`src/rtl/commit_unit.sv`:
```
// In-order retirement stage: pops the completed ROB head, writes the arch RF, updates
// the retirement RAT and free list, and on a mispredicted branch flushes and replays the RAT.
module commit_unit #(
  parameter int ROB_ENTRY_SIZE = 192,
  parameter int ARCH_REGS      = 32
) (
  input  logic                      CLK,
  input  logic                      RESET,
  input  logic                      FREEZE,
  input  logic [ROB_ENTRY_SIZE-1:0] rob_data,
  input  logic                      rob_empty,
  output logic                      do_read,
  output logic                      rf_we,
  output logic [4:0]                rf_addr,
  output logic [63:0]               rf_data,
  output logic                      free_we,
  output logic [5:0]                free_preg,
  output logic                      mispredict,
  output logic [31:0]               redirect_pc,
  output logic                      rat_restore_we,
  output logic [4:0]                rat_restore_idx,
  output logic [5:0]                rat_restore_preg,
  output logic                      recovering,
  output logic [31:0]               commit_count
);

  typedef enum logic [1:0] {RUN, FLUSH, RECOVER} state_t;

  typedef struct packed {
    logic [31:0] hi;
    logic        done;
    logic        mp;
    logic        wb;
    logic [4:0]  arch;
    logic [5:0]  newp;
    logic [5:0]  oldp;
    logic [31:0] lo;
  } rob_fields_t;

  localparam logic [4:0] LAST_IDX = 5'(ARCH_REGS - 1);

  rob_fields_t e;
  state_t      state_q, state_d;
  logic [4:0]  walk_q, walk_d;
  logic [5:0]  rat_q [ARCH_REGS];
  logic        rf_q, free_q, mp_q;
  logic [31:0] cnt_q;
  logic        unused_rob_bits;

  assign e.hi   = rob_data[191:160];
  assign e.done = rob_data[153];
  assign e.mp   = rob_data[141];
  assign e.wb   = rob_data[140];
  assign e.arch = rob_data[139:135];
  assign e.newp = rob_data[133:128];
  assign e.oldp = rob_data[127:122];
  assign e.lo   = rob_data[95:64];

  assign unused_rob_bits = ^{rob_data[159:154], rob_data[152:142], rob_data[134],
                             rob_data[121:96], rob_data[63:0]};

  // Next-state and combinational outputs; FREEZE folds into every advance condition.
  always_comb begin
    state_d          = state_q;
    walk_d           = walk_q;
    do_read          = 1'b0;
    rat_restore_we   = 1'b0;
    rat_restore_idx  = '0;
    rat_restore_preg = '0;
    recovering       = (state_q != RUN);
    case (state_q)
      RUN: begin
        do_read = !FREEZE && !rob_empty && e.done;
        if (do_read && e.mp) state_d = FLUSH;
      end
      FLUSH: begin
        if (!FREEZE) begin
          state_d = RECOVER;
          walk_d  = '0;
        end
      end
      RECOVER: begin
        rat_restore_we   = !FREEZE;
        rat_restore_idx  = walk_q;
        rat_restore_preg = rat_q[walk_q];
        if (!FREEZE) begin
          walk_d = walk_q + 5'd1;
          if (walk_q == LAST_IDX) state_d = RUN;
        end
      end
      default: state_d = RUN;
    endcase
  end

  always_ff @(posedge CLK) begin
    if (RESET) begin
      state_q <= RUN;
      walk_q  <= '0;
    end else if (!FREEZE) begin
      state_q <= state_d;
      walk_q  <= walk_d;
    end
  end

  // Retirement RAT: identity after reset, written at each committing writeback.
  always_ff @(posedge CLK) begin
    if (RESET) begin
      for (int i = 0; i < ARCH_REGS; i++) rat_q[i] <= 6'(i);
    end else if (do_read && e.wb) begin
      rat_q[e.arch] <= e.newp;
    end
  end

  // Pulse registers hold while frozen so a pending strobe surfaces on the first free cycle.
  always_ff @(posedge CLK) begin
    if (RESET) begin
      rf_q        <= 1'b0;
      free_q      <= 1'b0;
      mp_q        <= 1'b0;
      rf_addr     <= '0;
      rf_data     <= '0;
      free_preg   <= '0;
      redirect_pc <= '0;
      cnt_q       <= '0;
    end else if (!FREEZE) begin
      rf_q   <= do_read && e.wb;
      free_q <= do_read && e.wb;
      mp_q   <= do_read && e.mp;
      if (do_read) begin
        cnt_q <= cnt_q + 32'd1;
        if (e.wb) begin
          rf_addr   <= e.arch;
          rf_data   <= {e.hi, e.lo};
          free_preg <= e.oldp;
        end
        if (e.mp) redirect_pc <= e.hi;
      end
    end
  end

  assign rf_we        = rf_q   && !FREEZE;
  assign free_we      = free_q && !FREEZE;
  assign mispredict   = mp_q   && !FREEZE;
  assign commit_count = cnt_q;

endmodule

```
`config.mk`:
```
export PLATFORM = ihp-sg13g2
export DESIGN_NAME = commit_unit
export DESIGN_NICKNAME = d
export VERILOG_FILES = /design/src/rtl/commit_unit.sv
export SDC_FILE = /design/constraint.sdc
export NUM_CORES = 1
export LEC_CHECK = 0
export ABC_CLOCK_PERIOD_IN_PS = 1750
export BUFFER_PORTS_ARGS = -buffer_cell sg13g2_buf_2
export CAP_MARGIN = 10
export CORE_MARGIN = 20
export CORE_UTILIZATION = 35
export CTS_BUF_LIST = sg13g2_buf_8
export DETAILED_ROUTE_END_ITERATION = 10
export MAX_ROUTING_LAYER = Metal4
export PLACE_DENSITY = 0.55
export SYNTH_ARGS = -nofsm -noshare
export SYNTH_HDL_FRONTEND = slang
export SYNTH_SLANG_ARGS = --single-unit
```
`constraint.sdc`:
```
create_clock -name CLK -period 1.75 [get_ports CLK]
set_input_delay 0.0875 -clock CLK [delete_from_list [all_inputs] [get_ports CLK]]
set_output_delay 0.0875 -clock CLK [all_outputs]
set_load 0.02 [all_outputs]
```
After elaboration in Yosys (flattened, before gate mapping) --
Memory sizes are Yosys's and may differ from the RTL's. A register that Yosys moved wholly into a read port is not among the register bits. Cells that the tools add are included.
Storage, ports and cells: memories kept 1, input bits 196, register bits 148, memory bits (writable) 192, word-level logic and storage cells 54
Operators by class: bitwise operators 1, multiplexer cells 18, equal/unequal tests 5, $add $sub $neg 2, reductions and logical operators 18
Memories:
- rat_q | words 32, bits a word 6, rd ports 1, clocked after Yosys merged registers in 1, write ports 32, line 45 | logic [5:0] rat_q [ARCH_REGS];
Operators with widths (count):
- adder 32 x 1 -> 32 bit, second input constant | 1
- 2-to-1 mux 5 bit | 4
- 2-to-1 mux 6 bit | 2
- one-hot mux 5 bit (2 select lines) | 1
- AND reduction 3 bit | 3
- 2-to-1 mux 1 bit | 8
- logical AND 1 bit | 7
- one-hot mux 2 bit (3 select lines) | 1
- OR reduction 6 bit | 1
- adder 5 x 1 -> 5 bit, second input constant | 1
- equality test 5 bit, second input constant | 1
- 2-to-1 mux 2 bit | 2
- inequality test 2 bit, second input constant | 2
- AND reduction 2 bit | 2
- nonzero test 2 bit | 2
- equality test 2 x 1 -> 1 bit, second input constant | 1
- equality test 2 bit, second input constant | 1
- zero test 1 bit | 2
- zero test 2 bit | 1
- NOT 1 bit | 1

Longest topological paths before layout --
Gate-level depths: netlist of run 1.
depth in word-level cells 10, mapped depth 9

Worst setup path after synthesis of run 1 --
Ideal clock, no wire load.
path type register to output, start register (tool-made name), end output port rat_restore_preg[0], path buffers 2, data arrival time 1.430 ns, setup slack 0.233 ns, required time 1.662 ns, stages on the path, launching flop included 7, path through dfrbpq_1 > buf_2 > buf_1 > mux4_1 > nand2b_1 > o21ai_1 > nor4_1
RTL lines:
- end: declaration | line 22 | output logic [5:0] rat_restore_preg,

==> results of run 1 <==
cell usage after synthesis, types with 2 or more instances:
cell type  count  area share (%)
a21oi_1      120             3.6
and2_1        15            0.45
and3_1         2           0.083
and4_1         4            0.19
buf_1        118             2.8
buf_2         16            0.48
buf_4          2           0.095
dfrbpq_1     345              55
inv_1         17            0.30
mux2_1       174              10
mux4_1        49             6.1
nand2_1      234             5.6
nand2_2        8            0.29
nand2b_1      11            0.33
nand3_1       17            0.51
nand3b_1      11            0.46
nand4_1       21            0.75
nor2_1        49             1.2
nor2_2        12            0.43
nor2b_1      122             3.6
nor3_1        16            0.48
nor4_1        11            0.39
nor4_2         3            0.21
o21ai_1       87             2.6
or2_1         56             1.7
xnor2_1       15            0.71
xor2_1        13            0.62
power by group:
part | switching [mW] | internal (mW) | total, mW
clock | 2.02 | 2.41 | 4.43
combinational | 0.411 | 0.258 | 0.669
sequential | 0.0224 | 10.5 | 10.5
routing by layer:
layer / vias up / GRT usage, % / part of all wire [%]
Metal4: 0 / 0.151 / 1.3
Metal3: 113 / 13.5 / 47
Metal1: 6849 / - / -
Metal5: - / - / 0
Metal2: 5757 / 18.2 / 51
cell usage in the layout, fill, tap and decap left out, types with 4 or more instances in the layout:
cell type,n
nand3b_1,11
xnor2_1,15
a21oi_1,119
nor2_2,12
inv_1,18
tiehi,345
dlygate4sd3_1,76
or2_1,56
xor2_1,13
o21ai_1,87
nand2b_1,11
nor4_1,9
nor2_1,49
and4_1,4
buf_2,262
nor4_2,5
buf_8,68
nor3_1,15
mux4_1,49
buf_4,7
dfrbpq_1,343
and2_1,15
nand2_1,234
nor2b_1,121
nand2_2,8
buf_1,159
nand4_1,21
nand3_1,17
mux2_1,172
path summary, 6_finish.rpt:
path                               startpoint                   to  slack, ns  cells past startpoint
worst min-delay path            rob_data[128]          rat_q[6][0]       0.04                      2
worst max register to register     state_q[0]          rat_q[0][1]       0.18                      7
worst min register to register     rf_addr[0]           rf_addr[0]       0.30                      2
worst max-delay path                 register  rat_restore_preg[2]       0.12                      8
registers in the layout (all words and copies together), names as in the netlist, named ones only:
name and flops:
commit_count 32, redirect_pc 32, rat_q 192, mp_q 1, rf_data 64, state_q 2
walk_q 5, free_preg 6, rf_addr 5, rf_q 1
stage by stage:
| stage | TNS [ns] | area [sq um] | util [%] | setup WS (ns) |
|---|---|---|---|---|
| 2_1_floorplan | 0 | 33000 | - | 0.233 |
| 4_1_cts | 0 | 38400 | 44.8 | 0.00140 |
| 6_report | 0 | 38600 | 45.0 | 0.122 |
| 3_5_place_dp | 0 | 35800 | 41.7 | 0.173 |
| 3_3_place_gp | 0 | 35800 | 41.7 | 0.184 |
| 5_1_grt | -0.0923 | 38600 | 45.0 | -0.0583 |
area by class of cell:
| cell class | instances | area share (%) |
|---|---|---|
| flip-flops and latches | 345 | 43.8 |
| clock buffers | 57 | 3.49 |
| repair buffers | 517 | 13.5 |
| tie cells | 345 | 6.49 |
| multi-input cells | 1055 | 32.4 |
| clock inverters | 2 | 0.0612 |
| inverters | 17 | 0.240 |
repair_timing:
action,CTS,global route
resized for setup,14,20
cloned,0,0
setup endpoints to repair,6,11
pin swaps,1,1
hold endpoints to repair,110,0
hold buffers,76,0
setup buffers,1,2
logic make-up (layout without fill, tap and decap cells):
kind of cell    Yosys count  in the layout
flops                   345            345
buf+inv                 154            593
mux                     223            223
xor+xnor                 28             28
simple gates            594            594
compound gates          210            210
other cells               1            345
==> results.md, run 1 <==
Status:
- The flow ran to the end, and the final reports show no timing, DRC or antenna violations.

GRT:
- The overflow left after global routing is 0.
- The first global-routing pass estimated 102 mm of wire.
- Entering global routing, the biggest net connects 9 pins.
- Global routing used 10.9% of the available tracks across all layers.
- The number of antenna violations at the first check in global routing is 0.
- The number of global-route vias before repair came to 13800.

Final layout:
- Summing all flip-flop and latch instances after layout gives 0.0169 sq mm.
- The layout cell share with drive strength beyond 1 is 16.0%.
- The count of filler cells inserted in the layout is 5071.
- From synthesis to final layout, the design area changed by 26.5%.
- The area of the multi-input gates is 0.0125 sq mm.
- The post-layout net count is 2530.
- Excluding fillers, the count of instances in the completed layout stands at 2338.
- The final antenna diode count is 0.

Timing:
- Dividing the final minimum period by the clock period gives 93.0%.
- The number of hold violations in the final report is 0.
- Setup violations remaining at the end of the flow were counted as 0.
- The clock skew is 0.00557 ns.
- The worst hold slack across all endpoints is 0.0361 ns.
- Setup repair after global routing could not meet its margin everywhere.
- The fmax is 614 MHz.
- Headroom to the max-slew limit came out at 86.1%.
- The max-fanout violation count is 0.
- At the pin with the least slew margin, the transition time is 0.349 ns.
- The number of max-slew violations in the final report came to 0.
- The worst path in the final design needs a cycle of 1.63 ns, including I/O delays and setup.

Place:
- The post-placement cell count is 2200.
- Once detailed placement completed, the half-perimeter wirelength came to 53.1 mm.
- At the end of routability-driven placement, the weighted congestion stood at 0.711.
- The number of port buffers is 243.

Critical path:
- On the worst path, the slowest cell contributes a delay of 0.26 ns.
- The cell with the biggest individual delay on the critical path is dfrbpq_2.
- The classification of the worst setup path is reg -> out.
- Among the stages of the critical path, the cell type that occurs most often is buf_2.
- The peak fanout along the critical path is 7.
- Data arrives at the worst endpoint at 1.54 ns.
- The critical path data required time is 1.66 ns.
- The number of buffers and inverters on the critical path is 4.
- The worst setup path is captured at a primary output.
- The critical path goes through buf_16 > buf_4 > mux4_1 > mux2_1 > o21ai_1 > nor4_2 > buf_2 > buf_2.
- The family with the most delay on the worst path is buffers and inverters.
- The worst setup path is launched from a register.

Die:
- In this run the core area contains 77 standard-cell rows.
- In this run the vertical extent of the chip is 335 microns.
- The floorplan step set the die width to 335 microns.
- The total area inside the core boundary comes to 0.0858 sq mm.
- The top-level I/O count is 352.
- The number of tap cells added at floorplan is 0.
- Once the floorplan was initialized, standard cells occupied 35.5% of the core.
- The overall die area is 0.112 sq mm.

Power:
- The leakage power is 3150 nW.
- The power consumption is 15.6 mW.
- IR analysis of the VDD net gives a maximum drop of 0.0137 V.
- The power density normalized to cell area is 404 mW/mm^2.

Clock network:
- The clock tree synthesis step divided the H-tree into 3 levels.
- The maximum root-to-sink buffer count is 3.
- The tree built by TritonCTS fans out to 345 sinks.
- The later pin in the worst-skew pair is clocked with a latency of 0.31 ns.
- The CTS tree is built.
- The clock slew seen by the registers of the worst setup and hold paths is 0.03 ns.
- The library cell used as clock root buffer is buf_8.
- The number of clock buffers added by TritonCTS is 53.

Job:
- Across the run, the number of max-cap violations was 0.

Logic synthesis:
- The XOR/XNOR share of the synthesized area is 1.33%.
- For this run, the number of Yosys warnings is 1.
- The number of library cell types mapped by synthesis is 34.
- After synthesis, the largest family of logic cells by area is simple AND/OR/NAND/NOR gates.
- The predominant post-synthesis flop cell is dfrbpq_1.
- The average cell area after synthesis is 19.6 sq um.
- The synthesized-area fraction occupied by ao, oa, aoi and oai cells is 6.28%.
- In the synthesized netlist, the number of instances is 1555.
- The total of flip-flops plus latches after synthesis is 345.
- Summing the areas of all and, or, nand and nor instances in the mapped netlist gives 16.7% of the synthesized area.
- The multiplexer share of the synthesized area is 16.5%.
- Sequential elements use 55.4% of the synthesized area.
- The cell area after technology mapping is 0.0305 sq mm.

Drt:
- The detailed-route via count is 12700.
- The Metal3 wire length is 32.5 mm.
- The number of nets with antenna violations after routing is 0.
- The length of the first detailed-routing pass in iterations is 4.
- The detailed-routing wirelength on Metal2 is 35.1 mm.
- The initial DRC count is 492.
- The average vias per placed instance is 5.44.
- The Metal4 routed wirelength is 856 microns.
- For this run, design rule violations remaining after detail routing come to 0.
- The average wire per standard cell is 29.3 microns.
- Wires add up to 68.4 mm.

Worst hold path:
- The worst min-delay path class is in -> reg.
Power figures use the tool's default switching activity.
==> run 2: changes to the inputs <==
Settings changed: ABC_CLOCK_PERIOD_IN_PS 1750 to 2100.
Clock period 1.75 ns to 2.1 ns, I/O delays scaled along.
==> results.md, run 2 (synthesis results as in run 1) <==
Critical path:
- The biggest cell delay along the critical path is 0.33 ns (+0.07 ns).
- The arrival time of the worst setup path is 1.76 ns (+0.22 ns).
- The worst-case register-to-register setup slack is 0.35 ns (+0.17 ns).
- STA classifies the critical path startpoint as a register.
- The cell with the biggest individual delay on the critical path is dfrbpq_1.
- The cell that appears most often on the critical path is buf_2.
- The critical path data required time is 2.00 ns (+0.34 ns).
- The peak fanout along the critical path came to 8 (+1).
- The family with the most delay on the worst path is buffers and inverters.
- The count of buffer and inverter cells on the critical path was 3 (-1).
- STA classifies the critical path endpoint as a primary output.
- The depth of the worst register-to-register path is 7 (unchanged).
- The endpoint identified for the worst register-to-register timing path is rat_q[2][3].
- The signal on the critical path passes through buf_8 > buf_2 > mux4_1 > mux2_1 > nor2_1 > nor4_1 > buf_2.
- The launch instance of the worst register-to-register path is state_q[0].
- The classification of the worst setup path is reg -> out.

Final layout:
- Compared with the post-synthesis result, the final layout area differs by 25.0%.
- Leaving out fill and tap cells, the most frequent cells in the layout are tiehi, dfrbpq_1, buf_2.
- The final antenna diode count was 0 (unchanged).
- The layout cell share with drive strength beyond 1 is 15.2% (-0.77 points).
- Leaving out fill and tap cells, the most frequent cell in the layout is tiehi.
- The post-layout net count is 2504 (-1.0%).
- The number of flip-flops in the largest register was 192 (unchanged).
- The largest registers in the layout are rat_q (192), rf_data (64).
- The largest register by flop count is rat_q.
- The count of filler cells inserted in the layout is 5125 (+1.1%).

Drt:
- The average wire per standard cell was 29.8 microns (+1.9%).
- The initial DRC count is 533 (+8.3%).
- The number of remaining DRC errors is 0 (unchanged).
- The average vias per placed instance was 5.55 (+2.0%).
- The detailed-route via count came to 12800 (+0.89%).
- The length of the first detailed-routing pass in iterations is 5 (+1).
- The total wire length came to 68.9 mm (+0.72%).
- The number of nets with antenna violations after routing came to 0 (unchanged).

Timing:
- The number of max-slew violations in the final report was 0 (unchanged).
- The number of hold violations in the final report is 0 (unchanged).
- The final critical-path required period is 1.86 ns.
- The max-fanout violation count came to 0 (unchanged).
- The actual transition at the worst max-transition pin is 0.444 ns (+0.0950 ns).
- The clock skew came to 0.00749 ns (+0.00192 ns).
- The final cycle utilization of the critical path is 88.8%.
- The worst hold slack across all endpoints is 0.0586 ns (+0.0226 ns).
- Based on the critical path, the design can be clocked at up to 536 MHz.
- The worst slew margin relative to its limit is 82.3% (-3.8 points).
- Setup repair after global routing left no endpoint under its margin.
- The final count of negative-setup-slack endpoints is 0 (unchanged).
- The final setup TNS is 0 ns (unchanged).

Clock network:
- The number of clock buffers inserted by TritonCTS is 53 (unchanged).
- TritonCTS built the clock tree.
- The clock slew seen by the registers of the worst setup and hold paths came to 0.03 ns (about the same).
- The maximum level of the CTS H-tree is 3 (unchanged).
- The clock sink count is 345 (unchanged).
- The clock latency of the later-clocked register in the worst-skew pair is 0.32 ns (about the same).
- The maximum root-to-sink buffer count is 3 (unchanged).
- The post-CTS setup buffer count is 0 (-1).
- The tree is rooted in a buf_8.

Job:
- The number of maximum-capacitance violations was 0 (unchanged).

Die:
- The vertical die dimension is 335 microns (unchanged).
- The number of tap cells added at floorplan is 0 (unchanged).
- The top-level I/O count is 352 (unchanged).
- The initial core utilization is 35.5% (unchanged).
- The core region area is 0.0858 sq mm (unchanged).
- The floorplan die width is 335 microns (unchanged).
- The total number of placement rows is 77 (unchanged).
- The overall die area is 0.112 sq mm (unchanged).

GRT:
- The global-route wire length before repair is 103 mm (+0.68%).
- The number of global-route vias before repair is 13900 (+0.31%).
- The pin count of the biggest net entering global routing is 9 (unchanged).
- The aggregate global-route resource usage is 11.0% (+0.096 points).
- The number of antenna violations at the first check in global routing is 0 (unchanged).
- The overflow left after global routing was 0 (unchanged).

Worst hold path:
- The worst min-delay path class is in -> reg.
- The end point of the most critical hold path is rat_q[22][1].
- The number of cells on the worst hold path is 2 (unchanged).
- The startpoint of the lowest-slack hold path is rob_data[129].

Place:
- The number of port buffers is 243 (unchanged).
- The half-perimeter wire length of the detailed placement result is 53.0 mm (-0.24%).
- The final RePlAce weighted congestion is 0.714 (+0.45%).

Power:
- The maximum resistive drop on vdd is 0.00642 V (-53%).
- The power density normalized to cell area is 341 mW/mm^2 (-16%).
- The leakage power is 3170 nW (+0.41%).

Status:
- The run finished with clean final reports.
[run 2: cell types whose count changed in the layout (fill, tap and decap cells not counted), sizes merged]
cell | before | now
buf | 498 | 474
dlygate4sd3 | 76 | 74
[run 2: where the power goes]
part / switching, mW / internal [mW] / total [mW]
combinational: 0.344 / 0.208 / 0.553
clock: 1.70 / 2.01 / 3.71
sequential: 0.0179 / 8.73 / 8.74
[run 2: final cells by class]
type | instances | area (sq um) | share of cell area [%]
clock buffers | 57 | 1340 | 3.53
clock inverters | 2 | 23.6 | 0.0619
inverters | 17 | 92.5 | 0.243
multi-input cells | 1055 | 12500 | 32.7
flip-flops and latches | 345 | 16900 | 44.4
tie cells | 345 | 2500 | 6.57
repair buffers | 491 | 4780 | 12.6
[run 2: through the flow]
stage / cell area [sq um] / utilization (%) / setup slack (ns) / power [mW] / std cells
2_1_floorplan: 33000 / - / 0.565 / 9.08 / 1899
5_1_grt: 38100 / 44.4 / 0.00992 / 13.4 / 2312
3_5_place_dp: 35500 / 41.4 / 0.254 / 9.29 / 2179
4_1_cts: 38100 / 44.4 / 0.00840 / 13.1 / 2311
3_3_place_gp: 35500 / 41.4 / 0.261 / 9.29 / 2179
6_report: 38100 / 44.4 / 0.235 / 13.0 / 2312
[run 2: metal layers]
metal | routed length [microns] | vias to the layer above | global-route usage (%) | part of all wire [%]
Metal1 | - | 6779 | - | -
Metal2 | 34700 | 5921 | 18.3 | 50
Metal3 | 33200 | 132 | 13.7 | 48
Metal4 | 1030 | 0 | 0.102 | 1.5
Metal5 | 0 | - | - | 0
[run 2: how the worst max path moves through the flow]
stage	end	slack, ns	depth (start not counted)
3_3_place_gp	rat_restore_preg[4]	0.26	7
6_report	rat_restore_preg[0]	0.24	7
4_1_cts	rat_restore_preg[4]	0.008	7
5_1_grt	rat_restore_preg[2]	0.01	7
2_1_floorplan	rat_restore_preg[0]	0.57	6
3_5_place_dp	rat_restore_preg[4]	0.25	7
[run 2: worst reg2reg max path, stage delays in order (launching register included)]
cell	delay [ns]
dfrbpq_1	0.24
nor3_2	0.13
buf_1	0.18
nand3_1	0.20
nor3_1	0.27
buf_2	0.23
nand2_2	0.21
mux2_1	0.18
[run 2: what timing repair did]
item | CTS | global route
gates resized for setup | 2 | 7
setup endpoints to repair | 2 | 6
hold buffers | 73 | 1
hold endpoints to repair | 105 | 3
pin swaps | 0 | 1
==> run 3: changes to the inputs <==
Settings changed: BUFFER_PORTS_ARGS -buffer_cell sg13g2_buf_2 to -buffer_cell sg13g2_buf_4.
==> results.md, run 3 (synthesis results as in run 1) <==
Status:
- The flow ran to the end, and the final reports show no timing, DRC or antenna violations.

Drt:
- The initial DRC count is 488 (-8.4%).
- The length of the first detailed-routing pass in iterations is 4 (-1).
- The average vias per placed instance was 5.49 (-1.1%).
- The average wire per standard cell was 30.0 microns (+0.61%).
- The detailed-route via count came to 12700 (-0.88%).
- The number of remaining DRC errors came to 0 (unchanged).
- The number of nets with antenna violations after routing came to 0 (unchanged).
- The total wire length is 69.5 mm (+0.82%).

Timing:
- The number of max-slew violations in the final report is 0 (unchanged).
- The max-fanout violation count is 0 (unchanged).
- The clock skew is 0.00742 ns (-0.0000624 ns).
- The fmax is 537 MHz (+0.23%).
- The final count of negative-setup-slack endpoints is 0 (unchanged).
- The worst slew margin relative to its limit is 80.6% (-1.6 points).
- Setup repair after global routing left no endpoint under its margin.
- The actual transition at the worst max-transition pin came to 0.485 ns (+0.0410 ns).
- The final critical-path required period is 1.86 ns (-0.00425 ns).
- The number of hold violations in the final report is 0 (unchanged).
- The worst path setup slack after routing was 0.239 ns (+0.00425 ns).
- The final cycle utilization of the critical path is 88.6% (-0.20 points).
- The final setup TNS is 0 ns (unchanged).
- The worst hold slack across all endpoints is 0.0485 ns (-0.0101 ns).

Die:
- The floorplan die width is 335 microns (unchanged).
- The number of tap cells added at floorplan is 0 (unchanged).
- The top-level I/O count came to 352 (unchanged).
- The total number of placement rows is 77 (unchanged).
- The vertical die dimension came to 335 microns (unchanged).
- The overall die area is 0.112 sq mm (unchanged).
- The core region area is 0.0858 sq mm (unchanged).
- The initial core utilization came to 35.5% (unchanged).

Critical path:
- The peak fanout along the critical path came to 8 (unchanged).
- The endpoint identified for the worst register-to-register timing path is rat_q[2][4].
- The sort of element at the end of the critical path is a primary output.
- The depth of the worst register-to-register path came to 7 (unchanged).
- The launch instance of the worst register-to-register path is state_q[0].
- The worst-case register-to-register setup slack is 0.39 ns (+0.04 ns).
- The kind of start point of the critical path is a register.
- The critical path data required time is 2.00 ns (about the same).
- The arrival time of the worst setup path was 1.76 ns (about the same).
- The critical path is of the reg -> out type.

GRT:
- The aggregate global-route resource usage is 11.1% (+0.16 points).
- The pin count of the biggest net entering global routing is 9 (unchanged).
- The number of antenna violations at the first check in global routing came to 0 (unchanged).
- The number of global-route vias before repair is 13900 (-0.086%).
- The global-route wire length before repair is 104 mm (+1.2%).
- The overflow left after global routing came to 0 (unchanged).

Place:
- The final RePlAce weighted congestion is 0.702 (-1.6%).
- The instance area at placement is 0.0368 sq mm (+3.6%).
- The post-placement cell count was 2179 (unchanged).
- The pre-CTS setup slack was 0.261 ns (+0.00639 ns).
- The number of port buffers is 243 (unchanged).
- The half-perimeter wire length of the detailed placement result is 54.2 mm (+2.3%).

Clock network:
- TritonCTS built the clock tree.
- The clock latency of the later-clocked register in the worst-skew pair came to 0.31 ns (about the same).
- The maximum level of the CTS H-tree is 3 (unchanged).
- Clock tree synthesis selected as its root buffer the cell buf_8.
- The clock sink count is 345 (unchanged).
- The clock slew seen by the registers of the worst setup and hold paths was 0.03 ns (about the same).
- The maximum root-to-sink buffer count is 3 (unchanged).
- The number of clock buffers inserted by TritonCTS was 53 (unchanged).

Worst hold path:
- For hold timing, the worst endpoint is rat_q[2][2].
- In this run the worst hold path is classified as in -> reg.
- The startpoint of the lowest-slack hold path is rob_data[130].
- The number of cells on the worst hold path is 2 (unchanged).

Final layout:
- In the layout the commonest cells are tiehi, dfrbpq_1, buf_4.
- The final core area utilization is 46.0% (+1.6 points).
- The layout cell share with drive strength beyond 1 is 15.1% (-0.033 points).
- The most common cell after layout, fill and taps aside is tiehi.
- The count of filler cells inserted in the layout is 5043 (-1.6%).
- The number of flip-flops in the largest register is 192 (unchanged).
- The non-filler instance count after layout came to 2317 (+0.22%).
- In the final layout, the registers with the most flip-flops are rat_q (192), rf_data (64).
- The area of all placed cells without fillers is 0.0395 sq mm (+3.6%).
- rat_q holds more flip-flops than any other register.
- Compared with the post-synthesis result, the final layout area differs by 29.5%.
- The post-layout net count is 2509 (+0.20%).
- The final antenna diode count was 0 (unchanged).

Job:
- The number of maximum-capacitance violations is 0 (unchanged).

Power:
- The power density normalized to cell area is 331 mW/mm^2 (-3.0%).
- The maximum resistive drop on vdd is 0.0109 V (+70%).
- The power consumption is 13.1 mW (+0.46%).
- The leakage power is 3120 nW (-1.5%).
==> run 3: cell count changes in the layout (fill, tap and decap cells not counted) <==
cell | before | now
buf_4 | 4 | 246
buf_2 | 259 | 19
buf_8 | 60 | 58
dlygate4sd3_1 | 74 | 79
==> run 3: repair_timing <==
action,4_1_cts,5_1_grt
hold endpoints to repair,117,2
hold buffers,78,1
gates resized for setup,3,6
pin swaps,0,1
gates cloned,0,0
setup endpoints to repair,4,6
setup buffers,0,0
==> run 3: cell type report <==
class / count / area (sq um) / area share [%]
flip-flops and latches: 345 / 16900 / 42.8
multi-input cells: 1055 / 12500 / 31.6
repair buffers: 496 / 6150 / 15.6
tie cells: 345 / 2500 / 6.34
clock buffers: 57 / 1340 / 3.41
inverters: 17 / 92.5 / 0.234
clock inverters: 2 / 23.6 / 0.0597
==> run 3: worst max-delay path: stages, from the launching register on <==
cell      delay (ns)
dfrbpq_1        0.23
buf_2           0.19
buf_2           0.22
mux4_1          0.15
mux2_1          0.12
o21ai_1         0.08
nor3_1          0.27
buf_4           0.19
==> run 3: metal layers <==
| metal | global-route usage [%] | wire, microns | vias to the layer above |
|---|---|---|---|
| Metal5 | - | 0 | - |
| Metal4 | 0.0757 | 626 | 0 |
| Metal3 | 13.8 | 33100 | 103 |
| Metal2 | 18.8 | 35800 | 5825 |
| Metal1 | - | - | 6791 |
==> run 3: where the power goes <==
group	total [mW]	internal (mW)	switching (mW)
Combinational	0.613	0.265	0.348
Sequential	8.74	8.73	0.0183
Clock	3.71	2.01	1.70
Total	13.1	11.0	2.07
==> run 3: worst max path at each step <==
stage                     slack (ns)  cells past startpoint                   to      from
final                           0.24                      7  rat_restore_preg[1]  register
after global placement          0.28                      7  rat_restore_preg[2]  register
after detailed placement        0.26                      7  rat_restore_preg[2]  register
after CTS                     0.0008                      7  rat_restore_preg[4]  register
after floorplan                 0.57                      6  rat_restore_preg[0]  register
after global routing            0.01                      7  rat_restore_preg[5]  register
